==> src/rtl/debug_loader.sv <==
// debug_loader: host-side loader/controller for the pipelined MIPS core.
// A UART byte stream loads 32-bit words into instruction memory. The core is
// then released and its cycles are counted until it halts. After a drain
// window the final result and the cycle count go back to the host, MSB first.
module debug_loader #(
  parameter int          IMEM_ADDR_W  = 8,
  parameter logic [31:0] END_WORD     = 32'hFFFF_FFFF,
  parameter int          DRAIN_CYCLES = 4
) (
  input  logic                   clk,
  input  logic                   reset,
  input  logic [7:0]             i_rx_data,
  input  logic                   i_rx_valid,
  output logic [7:0]             o_tx_data,
  output logic                   o_tx_start,
  input  logic                   i_tx_busy,
  output logic                   o_imem_we,
  output logic [IMEM_ADDR_W-1:0] o_imem_addr,
  output logic [31:0]            o_imem_wdata,
  output logic                   o_core_reset,
  input  logic                   i_core_halt,
  input  logic [31:0]            i_core_result,
  output logic [2:0]             o_state
);

  // FSM state encodings (also exported on o_state for debug)
  localparam logic [2:0] S_IDLE  = 3'd0;
  localparam logic [2:0] S_LOAD  = 3'd1;
  localparam logic [2:0] S_RUN   = 3'd2;
  localparam logic [2:0] S_DRAIN = 3'd3;
  localparam logic [2:0] S_SEND  = 3'd4;
  localparam logic [2:0] S_DONE  = 3'd5;

  // Per-byte transmit handshake phases
  localparam logic [1:0] TX_WAIT_IDLE = 2'd0;  // wait for TX to be free, then start
  localparam logic [1:0] TX_WAIT_BUSY = 2'd1;  // wait for TX to accept the byte
  localparam logic [1:0] TX_WAIT_DONE = 2'd2;  // wait for TX to finish the byte

  localparam logic [7:0] CMD_LOAD = 8'h4C;  // 'L'
  localparam logic [7:0] CMD_RUN  = 8'h52;  // 'R'

  // Drain counter sized for at least one bit; a drain of 0 behaves like 1
  localparam int DRAIN_W = (DRAIN_CYCLES > 1) ? $clog2(DRAIN_CYCLES) : 1;
  localparam logic [DRAIN_W-1:0] DRAIN_LAST = (DRAIN_CYCLES > 1) ? DRAIN_W'(DRAIN_CYCLES - 1) : '0;
  localparam logic [DRAIN_W-1:0] DRAIN_ONE  = DRAIN_W'(1);
  localparam logic [IMEM_ADDR_W-1:0] ADDR_ONE = IMEM_ADDR_W'(1);

  logic [2:0]             state;
  logic [2:0]             state_next;
  logic [1:0]             byte_cnt;
  logic [31:0]            shift_word;
  logic [31:0]            assembled;
  logic [IMEM_ADDR_W-1:0] load_addr;
  logic                   load_last;
  logic [31:0]            cycle_cnt;
  logic [31:0]            result;
  logic [DRAIN_W-1:0]     drain_cnt;
  logic                   drain_last;
  logic [2:0]             tx_idx;
  logic [1:0]             tx_phase;
  logic                   tx_last_done;
  logic [63:0]            report;
  logic [7:0]             report_bytes [8];
  logic [7:0]             tx_byte;
  logic                   entering_load;
  logic                   entering_run;
  logic                   rx_is_load;
  logic                   rx_is_run;

  assign rx_is_load   = i_rx_valid && (i_rx_data == CMD_LOAD);
  assign rx_is_run    = i_rx_valid && (i_rx_data == CMD_RUN);
  assign assembled    = {shift_word[23:0], i_rx_data};
  assign drain_last   = (drain_cnt == DRAIN_LAST);
  assign tx_last_done = (tx_phase == TX_WAIT_DONE) && !i_tx_busy && (tx_idx == 3'd7);
  assign entering_load = (state_next == S_LOAD) && (state != S_LOAD);
  assign entering_run  = (state_next == S_RUN) && (state != S_RUN);
  assign o_state      = state;

  // Report image: result then cycle count, byte 0 is the first one sent
  assign report = {result, cycle_cnt};
  generate
    for (genvar gi = 0; gi < 8; gi++) begin : g_report_bytes
      assign report_bytes[gi] = report[63 - 8*gi -: 8];
    end
  endgenerate
  assign tx_byte = report_bytes[tx_idx];

  // Next-state decode for the controller FSM
  always_comb begin
    state_next = state;
    case (state)
      S_IDLE, S_DONE: begin
        if (rx_is_load)     state_next = S_LOAD;
        else if (rx_is_run) state_next = S_RUN;
      end
      // The cycle that carries the final write moves on to RUN; any rx byte
      // arriving in that same cycle is dropped.
      S_LOAD:  if (load_last)    state_next = S_RUN;
      S_RUN:   if (i_core_halt)  state_next = S_DRAIN;
      S_DRAIN: if (drain_last)   state_next = S_SEND;
      S_SEND:  if (tx_last_done) state_next = S_DONE;
      default: state_next = S_IDLE;
    endcase
  end

  // State register; core reset follows the state being entered so the core
  // is released in the very first RUN cycle
  always_ff @(posedge clk or negedge reset) begin
    if (!reset) begin
      state        <= S_IDLE;
      o_core_reset <= 1'b1;
    end else begin
      state        <= state_next;
      o_core_reset <= (state_next == S_IDLE) || (state_next == S_LOAD) || (state_next == S_DONE);
    end
  end

  // Byte assembler and instruction-memory write port
  always_ff @(posedge clk or negedge reset) begin
    if (!reset) begin
      byte_cnt     <= 2'd0;
      shift_word   <= 32'd0;
      load_addr    <= '0;
      load_last    <= 1'b0;
      o_imem_we    <= 1'b0;
      o_imem_addr  <= '0;
      o_imem_wdata <= 32'd0;
    end else begin
      o_imem_we <= 1'b0;
      load_last <= 1'b0;
      if (entering_load) begin
        byte_cnt  <= 2'd0;
        load_addr <= '0;
      end else if ((state == S_LOAD) && !load_last && i_rx_valid) begin
        shift_word <= assembled;
        byte_cnt   <= byte_cnt + 2'd1;
        if (byte_cnt == 2'd3) begin
          o_imem_we    <= 1'b1;
          o_imem_wdata <= assembled;
          o_imem_addr  <= load_addr;
          load_addr    <= load_addr + ADDR_ONE;
          // Stop on the end marker or on the last memory word; no wrap-around
          load_last    <= (assembled == END_WORD) || (load_addr == '1);
        end
      end
    end
  end

  // Run-cycle counter, drain window timer and result capture
  always_ff @(posedge clk or negedge reset) begin
    if (!reset) begin
      cycle_cnt <= 32'd0;
      drain_cnt <= '0;
      result    <= 32'd0;
    end else begin
      if (entering_run) begin
        cycle_cnt <= 32'd0;
      end else if ((state == S_RUN) && !i_core_halt && (cycle_cnt != 32'hFFFF_FFFF)) begin
        cycle_cnt <= cycle_cnt + 32'd1;
      end

      if (state == S_RUN) begin
        drain_cnt <= '0;
      end else if ((state == S_DRAIN) && !drain_last) begin
        drain_cnt <= drain_cnt + DRAIN_ONE;
      end

      if ((state == S_DRAIN) && drain_last) begin
        result <= i_core_result;
      end
    end
  end

  // Report transmitter: one start pulse per byte, full busy handshake between bytes
  always_ff @(posedge clk or negedge reset) begin
    if (!reset) begin
      tx_idx     <= 3'd0;
      tx_phase   <= TX_WAIT_IDLE;
      o_tx_start <= 1'b0;
      o_tx_data  <= 8'd0;
    end else begin
      o_tx_start <= 1'b0;
      if (state != S_SEND) begin
        tx_idx   <= 3'd0;
        tx_phase <= TX_WAIT_IDLE;
      end else begin
        case (tx_phase)
          TX_WAIT_IDLE: begin
            if (!i_tx_busy) begin
              o_tx_start <= 1'b1;
              o_tx_data  <= tx_byte;
              tx_phase   <= TX_WAIT_BUSY;
            end
          end
          TX_WAIT_BUSY: begin
            if (i_tx_busy) tx_phase <= TX_WAIT_DONE;
          end
          TX_WAIT_DONE: begin
            if (!i_tx_busy) begin
              tx_idx   <= tx_idx + 3'd1;
              tx_phase <= TX_WAIT_IDLE;
            end
          end
          default: tx_phase <= TX_WAIT_IDLE;
        endcase
      end
    end
  end

endmodule

==> config.mk <==
export PLATFORM = asap7
export DESIGN_NAME = debug_loader
export DESIGN_NICKNAME = d
export VERILOG_FILES = /design/src/rtl/debug_loader.sv
export SDC_FILE = /design/constraint.sdc
export NUM_CORES = 1
export LEC_CHECK = 0
export BUFFER_PORTS_ARGS = -buffer_cell BUFx2_ASAP7_75t_R
export CAP_MARGIN = 20
export CORE_MARGIN = 1.2
export CORE_UTILIZATION = 55
export CORNER = WC
export DETAILED_ROUTE_END_ITERATION = 12
export PLACE_DENSITY_LB_ADDON = 0.2
export SYNTH_ARGS = -nofsm -noshare
export SYNTH_HDL_FRONTEND = slang
export SYNTH_SLANG_ARGS = --single-unit
==> constraint.sdc <==
# times in ps, capacitances in fF
create_clock -name clk -period 703 [get_ports clk]
set_input_delay 140.6 -clock clk [delete_from_list [all_inputs] [get_ports clk]]
set_output_delay 140.6 -clock clk [all_outputs]
set_load 3 [all_outputs]
# Word-level counts from Yosys, hierarchy flattened
# Cells that the tools add are included.
# W data, S select, Z words.
# op_classes
add_sub_neg	5
order_cmp	1
n_eq_ne	25
muxes	36
n_bitwise	4
reduce_logical	34
# ops
op	n
$mux W32	2
$mux W8	5
$add A32 B1 Y32 const B	1
$eq A32 B32 Y1 const B	1
$ne A32 B32 Y1 const B	1
$mux W3	9
$bmux W8 S3	1
$eq A8 B7 Y1 const B	2
$mux W2	8
$pmux W3 S5	1
$eq A3 B3 Y1 const B	4
$logic_and A1 B1 Y1	12
$reduce_bool A2 Y1	5
$eq A3 B2 Y1 const B	3
$mux W1	9
$ne A3 B3 Y1 const B	3
$reduce_and A3 Y1	3
$add A8 B1 Y8 const B	1
$eq A8 B8 Y1 const B	1
$eq A2 B2 Y1 const B	3
$eq A3 B1 Y1 const B	2
$logic_not A3 Y1	2
$ne A3 B2 Y1 const B	2
$pmux W2 S3	1
other kinds (13)	23
# word_totals
regBits	160
inputBits	45
out_inout_bits	54
elab_cells	121

# Depth between registers and ports, before layout
# Gate-level depths: netlist (run 1).
# depth
depth_word	9
mapped_depth	10
ltp_nobuf	6

# Worst setup path after synthesis (run 1)
# Ideal clock, no wire load.
# synth_path
kind	register to register
start	register cycle_cnt[3]
end	register cycle_cnt[29]
setup_time_ps	33.0
t_arrival_ps	579.9
required_time_ps	670.0
setup_slack_ps	90.2
path_stages_with_launch	10
n_path_buf	3
synth_period_minus_slack_ps	612.8
cell_sequence	DFFASRHQNx1 OR5x2 OR5x1 BUFx6f OR4x2 OR4x1 BUFx6f OAI21x1 OA211x2 BUFx3
# synth_via
elab_chain_cells	3
word_cells_on_any_way	6
cone_classes	1 x add/sub; 1 x eq/ne; 2 x mux; 2 x reduce/logical
# synth_rtl
item	line_no	text
start, declared	55	logic [31:0] cycle_cnt;
start signal, assigned	159	cycle_cnt <= cycle_cnt + 32'd1;
$add A32 B1 Y32 / $ne A32 B32 Y1 (equally long branches)	159, 158	
$mux W32 / $logic_and A1 B1 Y1 (equally long branches)	158	end else if ((state == S_RUN) && !i_core_halt && (cycle_cnt != 32'hFFFF_FFFF)) begin
$mux W32 / $reduce_bool A2 Y1 (equally long branches)	--	
# Several ways; a longest one is shown, not always the timed one. The select of a mux whose other input is x is not followed.
# A chain may end at the register's enable or synchronous reset.

# Worst setup path in the final report (run 1)
# layout_path
start	register state[1], in the netlist o_state[1]
end	register o_imem_addr[2]
# layout_via
elab_chain_cells	7
word_cells_on_any_way	21
cone_classes	7 x eq/ne; 7 x mux; 1 x bitwise; 6 x reduce/logical
# layout_rtl
item	line_no	text
start, declared	48	logic [2:0] state;
start signal, assigned	113	state <= state_next;
$eq A3 B3 Y1, or another cell as far along	91	case (state)
$reduce_or A2 Y1 / $mux W3 (equally long branches)	91, 93	
$pmux W3 S5	91	
$eq A3 B1 Y1	75	assign entering_load = (state_next == S_LOAD) && (state != S_LOAD);
$logic_and A1 B1 Y1	75	
$not A1 Y1 (no line)	--	
$reduce_and A3 Y1 (no line) (*)	--	
end signal, assigned	140	o_imem_addr <= load_addr;
end, declared	18	output logic [IMEM_ADDR_W-1:0] o_imem_addr,
# Every way passes the cells marked *; elsewhere a longest branch is shown, timed or not.

==> run metrics, run 1 <==
outcome finished, final reports clean; Final setup violation count 0; final worst-path cycle share 89.4%; share of the synthesized area in the top cell type 50.9%; Layout fillers 1107; HP Class in2async; CTS resizes 0; Avg Inst Size Synth 0.145 um^2; Final #Nets 1094; Die ar. 293 um^2; global-route wire length before repair 3670 um; Final min period 629 ps; Initial Utilization 56.9%; Placer Congestion 0.544; Die Ht 17.1 um; worst skew pair latency 125 ps; Area Growth Syn to Fin 17.0%; multi-input logic area 49.1 um^2; endpoints failing hold 0; post-route non-filler standard cell count 1168; Slowest-stage cell, CP DFFASRHQNx1; Place WS 86.7 ps; area of the core 209 um^2; Synth area leaders DFFASRHQNx1, AO21x1, NAND2x1; Crit path arrival time 723 ps; total power 0.841 mW; worst-path fanout max 26; setup ws final 74.4 ps; Setup CP Type reg2reg; Leakage 1400 nW; cts bufs inserted 17; wire per inst 1.94 um; number of global-route vias before repair 7430; Startpoint Class register; required time worst endpoint 797 ps; RSZ-0062 raised after global routing no; CP max stage delay 135 ps; Max VDD drop 0.00207 V; layout cell share with drive strength beyond 1 29.0%; Register Area 60.7 um^2; top-count cell post-synth DFFASRHQNx1; Overflow after GRT 0; largest net degree at the start of global routing 90; Worst Setup End Kind register; Async SR Flop Fraction 100%; WHS 28.7 ps; Yosys reg bits 160; Antenna diodes 0; pwr dens 6040 mW/mm^2; number of routed nets with antenna violations 0; worst slew pin tran 267 ps; DP Wirelength 1610 um; htree depth 4; root buf cell BUFx4; max_cap viols 0; Yosys warnings 1; Port Buf Inserts 98; io pins 99; clk sink count 160; DRC viols 0; GRT Total Usage 9.41%; via count 8135; worst path cell trace INVx1, OR5x1, OR3x1, INVx3, BUFx2, OA21x2; sequential-to-total area share from yosys stat 50.9%; fmax 1590 MHz; Rows 53; top cell type by total area after synthesis DFFASRHQNx1; dpl cells 1136; mapped cell area 119 um^2; Synth Instances 819; worst relative slew slack 16.4%; WL final 2270 um; clock slew at reported path FFs 27 ps; Clock Path Buffers 2; First-pass DRT Iterations 4; Post-CTS Setup Inserts 0; die width 17.1 um; hold-fix buffers at CTS 0; unique cell type count in the Yosys netlist 33; Synth top cells by count DFFASRHQNx1, INVx1, AO21x1; Synth Flop Type DFFASRHQNx1; drt initial violations 245; skew final 8.79 ps; max-slew violations 0; Avg Vias per Cell 6.96; CTS tree built; setup TNS after final layout 0 ps
## power breakdown
part / total (mW) / leakage, nW / internal [mW] / switching, mW
clock: 0.187 / 101 / 0.0967 / 0.0906
sequential: 0.358 / 386 / 0.288 / 0.0688
combinational: 0.296 / 914 / 0.149 / 0.146
## worst paths after layout
kind | from | to | slack [ps] | cells after the start
max in group asynchronous | reset | o_tx_data[2] | 502 | 2
worst max register to register | o_state[1] | o_imem_addr[2] | 74 | 6
worst min register to register | o_imem_addr[0] | o_imem_addr[0] | 88 | 1
min in group clk | i_tx_busy | tx_phase[1] | 42 | 2
worst max-delay path | o_state[1] | o_imem_addr[2] | 74 | 6
worst min-delay path | reset | o_imem_addr[1] | 29 | 1
## worst max-delay path: cells and delay by family (launching register included)
kind	cells	cell delay (ps)
DFF	1	135
AOI/OAI and AO/OA	1	52
buffers and inverters	3	231
and+or+nand+nor	2	175
## stage by stage
stage / util [%] / cell area [um^2]
final: 66.5 / 139
after global routing: 66.5 / 139
after CTS: 66.5 / 139
after detailed placement: 63.5 / 133
after global placement: 63.5 / 133
after floorplan: - / 126
## placed cells by master, fill, tap and decap left out, types with 2 or more instances in the layout
master and count:
AND2x2 43, INVx4 3, CKINVDCx5p33 5, AOI21x1 26, OA211x2 41, OR4x2 4
XNOR2x2 5, AO21x1 72, OA21x2 44, BUFx3 4, INVx3 2, XOR2x2 5
OR2x4 3, DFFASRHQNx1 160, NOR2x1 57, AND5x1 5, AOI221x1 2, INVx1 100
OR5x1 8, BUFx10 17, OR5x2 2, OR4x1 15, TIEHIx1 160, NAND2x1 65
BUFx6f 4, OR3x1 30, AND4x1 2, OR2x2 11, AND3x1 20, OAI21x1 30
BUFx2 106
## cell families (layout without fill, tap and decap cells)
group	count (synthesis)	in the layout	share of synthesized area (%)
compound gates	218	218	19.4
xor+xnor	10	10	1.35
buf+inv	163	247	7.81
flops	160	160	50.9
other cells	1	160	0.0367
simple gates	267	267	20.5
## final cells by class
| class | instances | area share (%) |
|---|---|---|
| flip-flops and latches | 160 | 43.5 |
| multi-input cells | 495 | 35.2 |
| repair buffers | 114 | 6.22 |
| tie cells | 160 | 5.02 |
| inverters | 101 | 3.19 |
| clock buffers | 19 | 2.69 |
| well taps | 106 | 2.22 |
| clock inverters | 13 | 1.90 |
## metal layers
metal  GRT usage [%]  vias to the layer above  routed length (um)
M1                 -                     3011                   -
M4              2.48                       83                 209
M3              19.2                      528                1150
M6                 0                        0                   0
M5              2.93                        0                  82
M7                 0                        -                   0
M2              21.6                     4513                 823
## flip-flops by register name, indices dropped and copies added, names as in the netlist, 2 cells and up
signal / flops
o_imem_addr: 8
cycle_cnt: 32
o_state: 3
load_addr: 8
shift_word: 24
drain_cnt: 2
result: 32
o_tx_data: 8
tx_idx: 3
o_imem_wdata: 32
byte_cnt: 2
tx_phase: 2
(Power assumes the default switching activity.)
==> run 2, diff against run 1 <==
--- a/config.mk
+++ b/config.mk
@@ -11,7 +11,7 @@
 export CORE_UTILIZATION = 55
 export CORNER = WC
 export DETAILED_ROUTE_END_ITERATION = 12
-export PLACE_DENSITY_LB_ADDON = 0.2
+export PLACE_DENSITY = 0.86
 export SYNTH_ARGS = -nofsm -noshare
 export SYNTH_HDL_FRONTEND = slang
 export SYNTH_SLANG_ARGS = --single-unit
==> run 2 against run 1 <==
Clock skew grew 2.8 ps. Largest cell class unchanged. Die area did not move. Largest power group unchanged. Wire length up 0.35%. Via count decreased by 0.12%.
==> run metrics, run 2 (synthesis gave the netlist of run 1 again) <==
outcome finished, final reports clean; worst skew pair latency 127 ps; DP Wirelength 1640 um; number of global-route vias before repair 7351; wire length on M3 1180 um; Top Registers cycle_cnt: 32 flops, o_imem_wdata: 32 flops, result: 32 flops; Setup CP Type reg2reg; GRT Total Usage 9.34%; worst relative slew slack 22.8%; DRC viols 0; pwr dens 6030 mW/mm^2; Startpoint Class register; fin area 139 um^2; clock slew at reported path FFs 27 ps; htree depth 4; Initial Utilization 56.9%; Post-CTS Setup Inserts 0; Logic pwr share 35.5%; Avg Vias per Cell 6.96; required time worst endpoint 795 ps; switching power share of the total 36.6%; Buf/Inv on CP 3; io pins 99; Placer Congestion 0.557; Clock power frac 22.0%; Area Growth Syn to Fin 17.0%; HP Class in2async; Die Ht 17.1 um; hold-fix buffers at CTS 0; cts bufs inserted 17; max-slew violations 0; CP max stage delay 134 ps; Worst path top cell family by delay buffers and inverters; Slowest-stage cell, CP DFFASRHQNx1; dpl cells 1136; Worst Setup End Kind register; CTS resizes 0; Final #Nets 1094; Max VDD drop 0.00231 V; drt initial violations 247; WL final 2280 um; endpoints failing hold 0; Clock Path Buffers 2; root buf cell BUFx4; Crit path arrival time 732 ps; final worst-path cycle share 91.0%; layout cell share with drive strength beyond 1 28.9%; skew final 11.6 ps; Die ar. 293 um^2; die width 17.1 um; fmax 1560 MHz; most frequent cells in the layout DFFASRHQNx1, TIEHIx1, BUFx2; clk sink count 160; worst-path fanout max 40; via count 8125; CTS tree built; RSZ-0062 raised after global routing no; Final min period 640 ps; setup TNS after final layout 0 ps; area of the core 209 um^2; Pint 0.532 mW; Antenna diodes 0; max_cap viols 0; R2R setup slack 63 ps; Rows 53; Sw Pwr 0.307 mW; DP Area 133 um^2; wire per inst 1.95 um; global-route wire length before repair 3660 um; M4 wire length 218 um; Leakage 1400 nW; Port Buf Inserts 98; number of routed nets with antenna violations 0; Seq pwr share 42.5%; Final setup violation count 0; First-pass DRT Iterations 4; worst path cell trace INVx1, OR5x1, OR3x1, INVx3, BUFx6f, OA21x2; M2 WL 800 um; WHS 30.8 ps; largest net degree at the start of global routing 85; worst slew pin tran 247 ps; post-route non-filler standard cell count 1167; Overflow after GRT 0
[run 2: cell type report]
type / count / area, um^2
inverters: 101 / 4.45
clock inverters: 13 / 2.87
clock buffers: 18 / 3.57
repair buffers: 114 / 8.65
fillers: 993 / 70.1
multi-input cells: 495 / 49.1
tie cells: 160 / 7.00
well taps: 106 / 3.09
flip-flops and latches: 160 / 60.7
[run 2: worst register-to-register path, stage by stage (launching register included)]
cell	delay [ps]
DFFASRHQNx1	134
INVx1	61
OR5x1	87
OR3x1	91
INVx3	103
BUFx6f	86
OA21x2	45
[run 2: power by group through the flow]
stage	clock network (mW)	logic [mW]	registers (mW)
2_1_floorplan	0	0.254	0.344
3_3_place_gp	0	0.293	0.359
3_5_place_dp	0	0.298	0.360
4_1_cts	0.186	0.299	0.356
5_1_grt	0.193	0.313	0.361
6_report	0.185	0.298	0.357
[run 2: routing by layer]
layer	GRT usage (%)	vias to the layer above	part of all wire, %
M3	19.3	527	52
M7	0	-	0
M4	2.51	77	9.6
M1	-	3010	-
M5	2.80	0	3.2
M6	0	0	0
M2	21.1	4511	35
[run 2: final timing paths]
path,startpoint,end,depth (start not counted)
worst max-delay path,o_state[1],o_imem_wdata[16],6
min in group clk,i_tx_busy,tx_phase[1],2
worst min register to register,o_imem_addr[0],o_imem_addr[0],1
worst max register to register,o_state[1],o_imem_wdata[16],6
worst min-delay path,reset,result[31],1
max in group asynchronous,reset,shift_word[15],2
[run 2: stage by stage]
step | total power [mW] | util (%) | setup slack [ps]
3_5_place_dp | 0.658 | 63.5 | 86.9
6_report | 0.840 | 66.5 | 63.5
5_1_grt | 0.868 | 66.5 | 46.0
3_3_place_gp | 0.653 | 63.5 | 99.7
4_1_cts | 0.841 | 66.5 | 76.1
2_1_floorplan | 0.598 | - | 90.2
==> run 3, diff against run 2 <==
==> constraint.sdc (replaced) <==
# times in ps, capacitances in fF
create_clock -name clk -period 740 [get_ports clk]
set_input_delay 148 -clock clk [delete_from_list [all_inputs] [get_ports clk]]
set_output_delay 148 -clock clk [all_outputs]
set_load 3 [all_outputs]
==> run 3 against run 2 <==
Sequential power fell by 5%. Largest power group unchanged. Clock power fell by 3%. Sequential cell count did not move. Final cell count barely moved. First-iteration DRC count fell by 5.3%. Fmax rose by 0.68%. Global-route usage barely moved. Via count fell by 0.49%. Clock-buffer cell count did not move. Setup slack improved by 41 ps. Die area did not move.
==> run metrics, run 3 (synthesis gave the netlist of run 1 again) <==
Die ar. 293 um^2; skew final 10.1 ps; worst relative slew slack 19.3%; hold-fix buffers at CTS 0; htree depth 4; Die Ht 17.1 um; wire per inst 1.93 um; worst slew pin tran 258 ps; via count 8085; Layout fillers 1018; M4 wire length 241 um; Setup crit start cycle_cnt[3]; max_cap viols 0; Placer Congestion 0.576; wire length on M3 1160 um; clk sink count 160; endpoints failing hold 0; Avg Vias per Cell 6.92; number of global-route vias before repair 7537; Setup CP Type reg2reg; CTS resizes 0; Startpoint Class register; Crit path arrival time 727 ps; Leakage 1400 nW; Clock Path Buffers 2; required time worst endpoint 832 ps; Post-CTS Setup Inserts 0; layout cell share with drive strength beyond 1 29.0%; area of the core 209 um^2; fmax 1570 MHz; First-pass DRT Iterations 4; worst skew pair latency 126 ps; global-route wire length before repair 3640 um; top sig layer M5; drt initial violations 234; outcome finished, final reports clean; final worst-path cycle share 85.8%; Port Buf Inserts 98; Final min period 635 ps; Antenna diodes 0; cts bufs inserted 17; WHS 25.7 ps; pwr dens 5750 mW/mm^2; Worst Setup End Kind register; RSZ-0062 raised after global routing no; M2 WL 775 um; worst-path fanout max 18; Final setup violation count 0; io pins 99; Initial Utilization 56.9%; most frequent cells in the layout DFFASRHQNx1, TIEHIx1, BUFx2; die width 17.1 um; max-slew violations 0; DRC viols 0; Final #Nets 1094; multi-input logic area 49.1 um^2; CTS tree built; Overflow after GRT 0; Crit Reg-Reg Startpoint cycle_cnt[3]; WL final 2250 um; setup TNS after final layout 0 ps; root buf cell BUFx4; clock slew at reported path FFs 28 ps; DP Wirelength 1630 um; HP Class in2async; Rows 53; GRT Total Usage 9.33%; largest net degree at the start of global routing 68; Register Area 60.7 um^2; Top Registers cycle_cnt: 32 flops, o_imem_wdata: 32 flops, result: 32 flops; Max VDD drop 0.00239 V; Area Growth Syn to Fin 17.1%; number of routed nets with antenna violations 0
run 3: worst max-delay path, cell delays in order, from the launching register on:
cell,delay [ps]
DFFASRHQNx1,116
OR5x2,109
OR5x1,82
OR4x2,81
OAI21x1,46
BUFx2,88
AND3x1,50
AO21x1,25
run 3: worst paths after layout:
kind | endpoint | slack, ps | cells past startpoint
setup / recovery | cycle_cnt[0] | 105 | 7
hold reg to reg | o_imem_addr[0] | 86 | 1
min in group clk | tx_phase[1] | 48 | 2
hold / removal | result[31] | 26 | 1
setup reg to reg | cycle_cnt[0] | 105 | 7
max in group asynchronous | shift_word[10] | 508 | 2
run 3: metal layers:
layer / up-vias / track usage, %
M7: - / 0
M6: 0 / 0
M5: 0 / 2.55
M3: 537 / 18.9
M4: 80 / 3.08
M1: 3011 / -
M2: 4457 / 21.3
run 3: where the power goes:
group	internal (mW)	switching (mW)
Sequential	0.274	0.0646
Combinational	0.141	0.140
Clock	0.0901	0.0900
Total	0.505	0.295
run 3: area by class of cell:
class | count | area share, %
clock buffer | 18 | 2.54
clock inverter | 14 | 2.23
inverter | 101 | 3.19
multi-input combinational | 495 | 35.2
sequential | 160 | 43.5
tap | 106 | 2.22
tie | 160 | 5.02
timing repair buffer | 114 | 6.12
run 3: per-stage QoR:
| step | setup slack, ps | area (um^2) | utilization (%) | power, mW | instances |
|---|---|---|---|---|---|
| 2_1_floorplan | 127 | 126 | - | 0.568 | 978 |
| 3_3_place_gp | 122 | 133 | 63.4 | 0.618 | 1136 |
| 3_5_place_dp | 119 | 133 | 63.4 | 0.623 | 1136 |
| 4_1_cts | 112 | 139 | 66.6 | 0.803 | 1168 |
| 5_1_grt | 92.8 | 139 | 66.6 | 0.828 | 1168 |
| 6_report | 105 | 139 | 66.6 | 0.802 | 1168 |
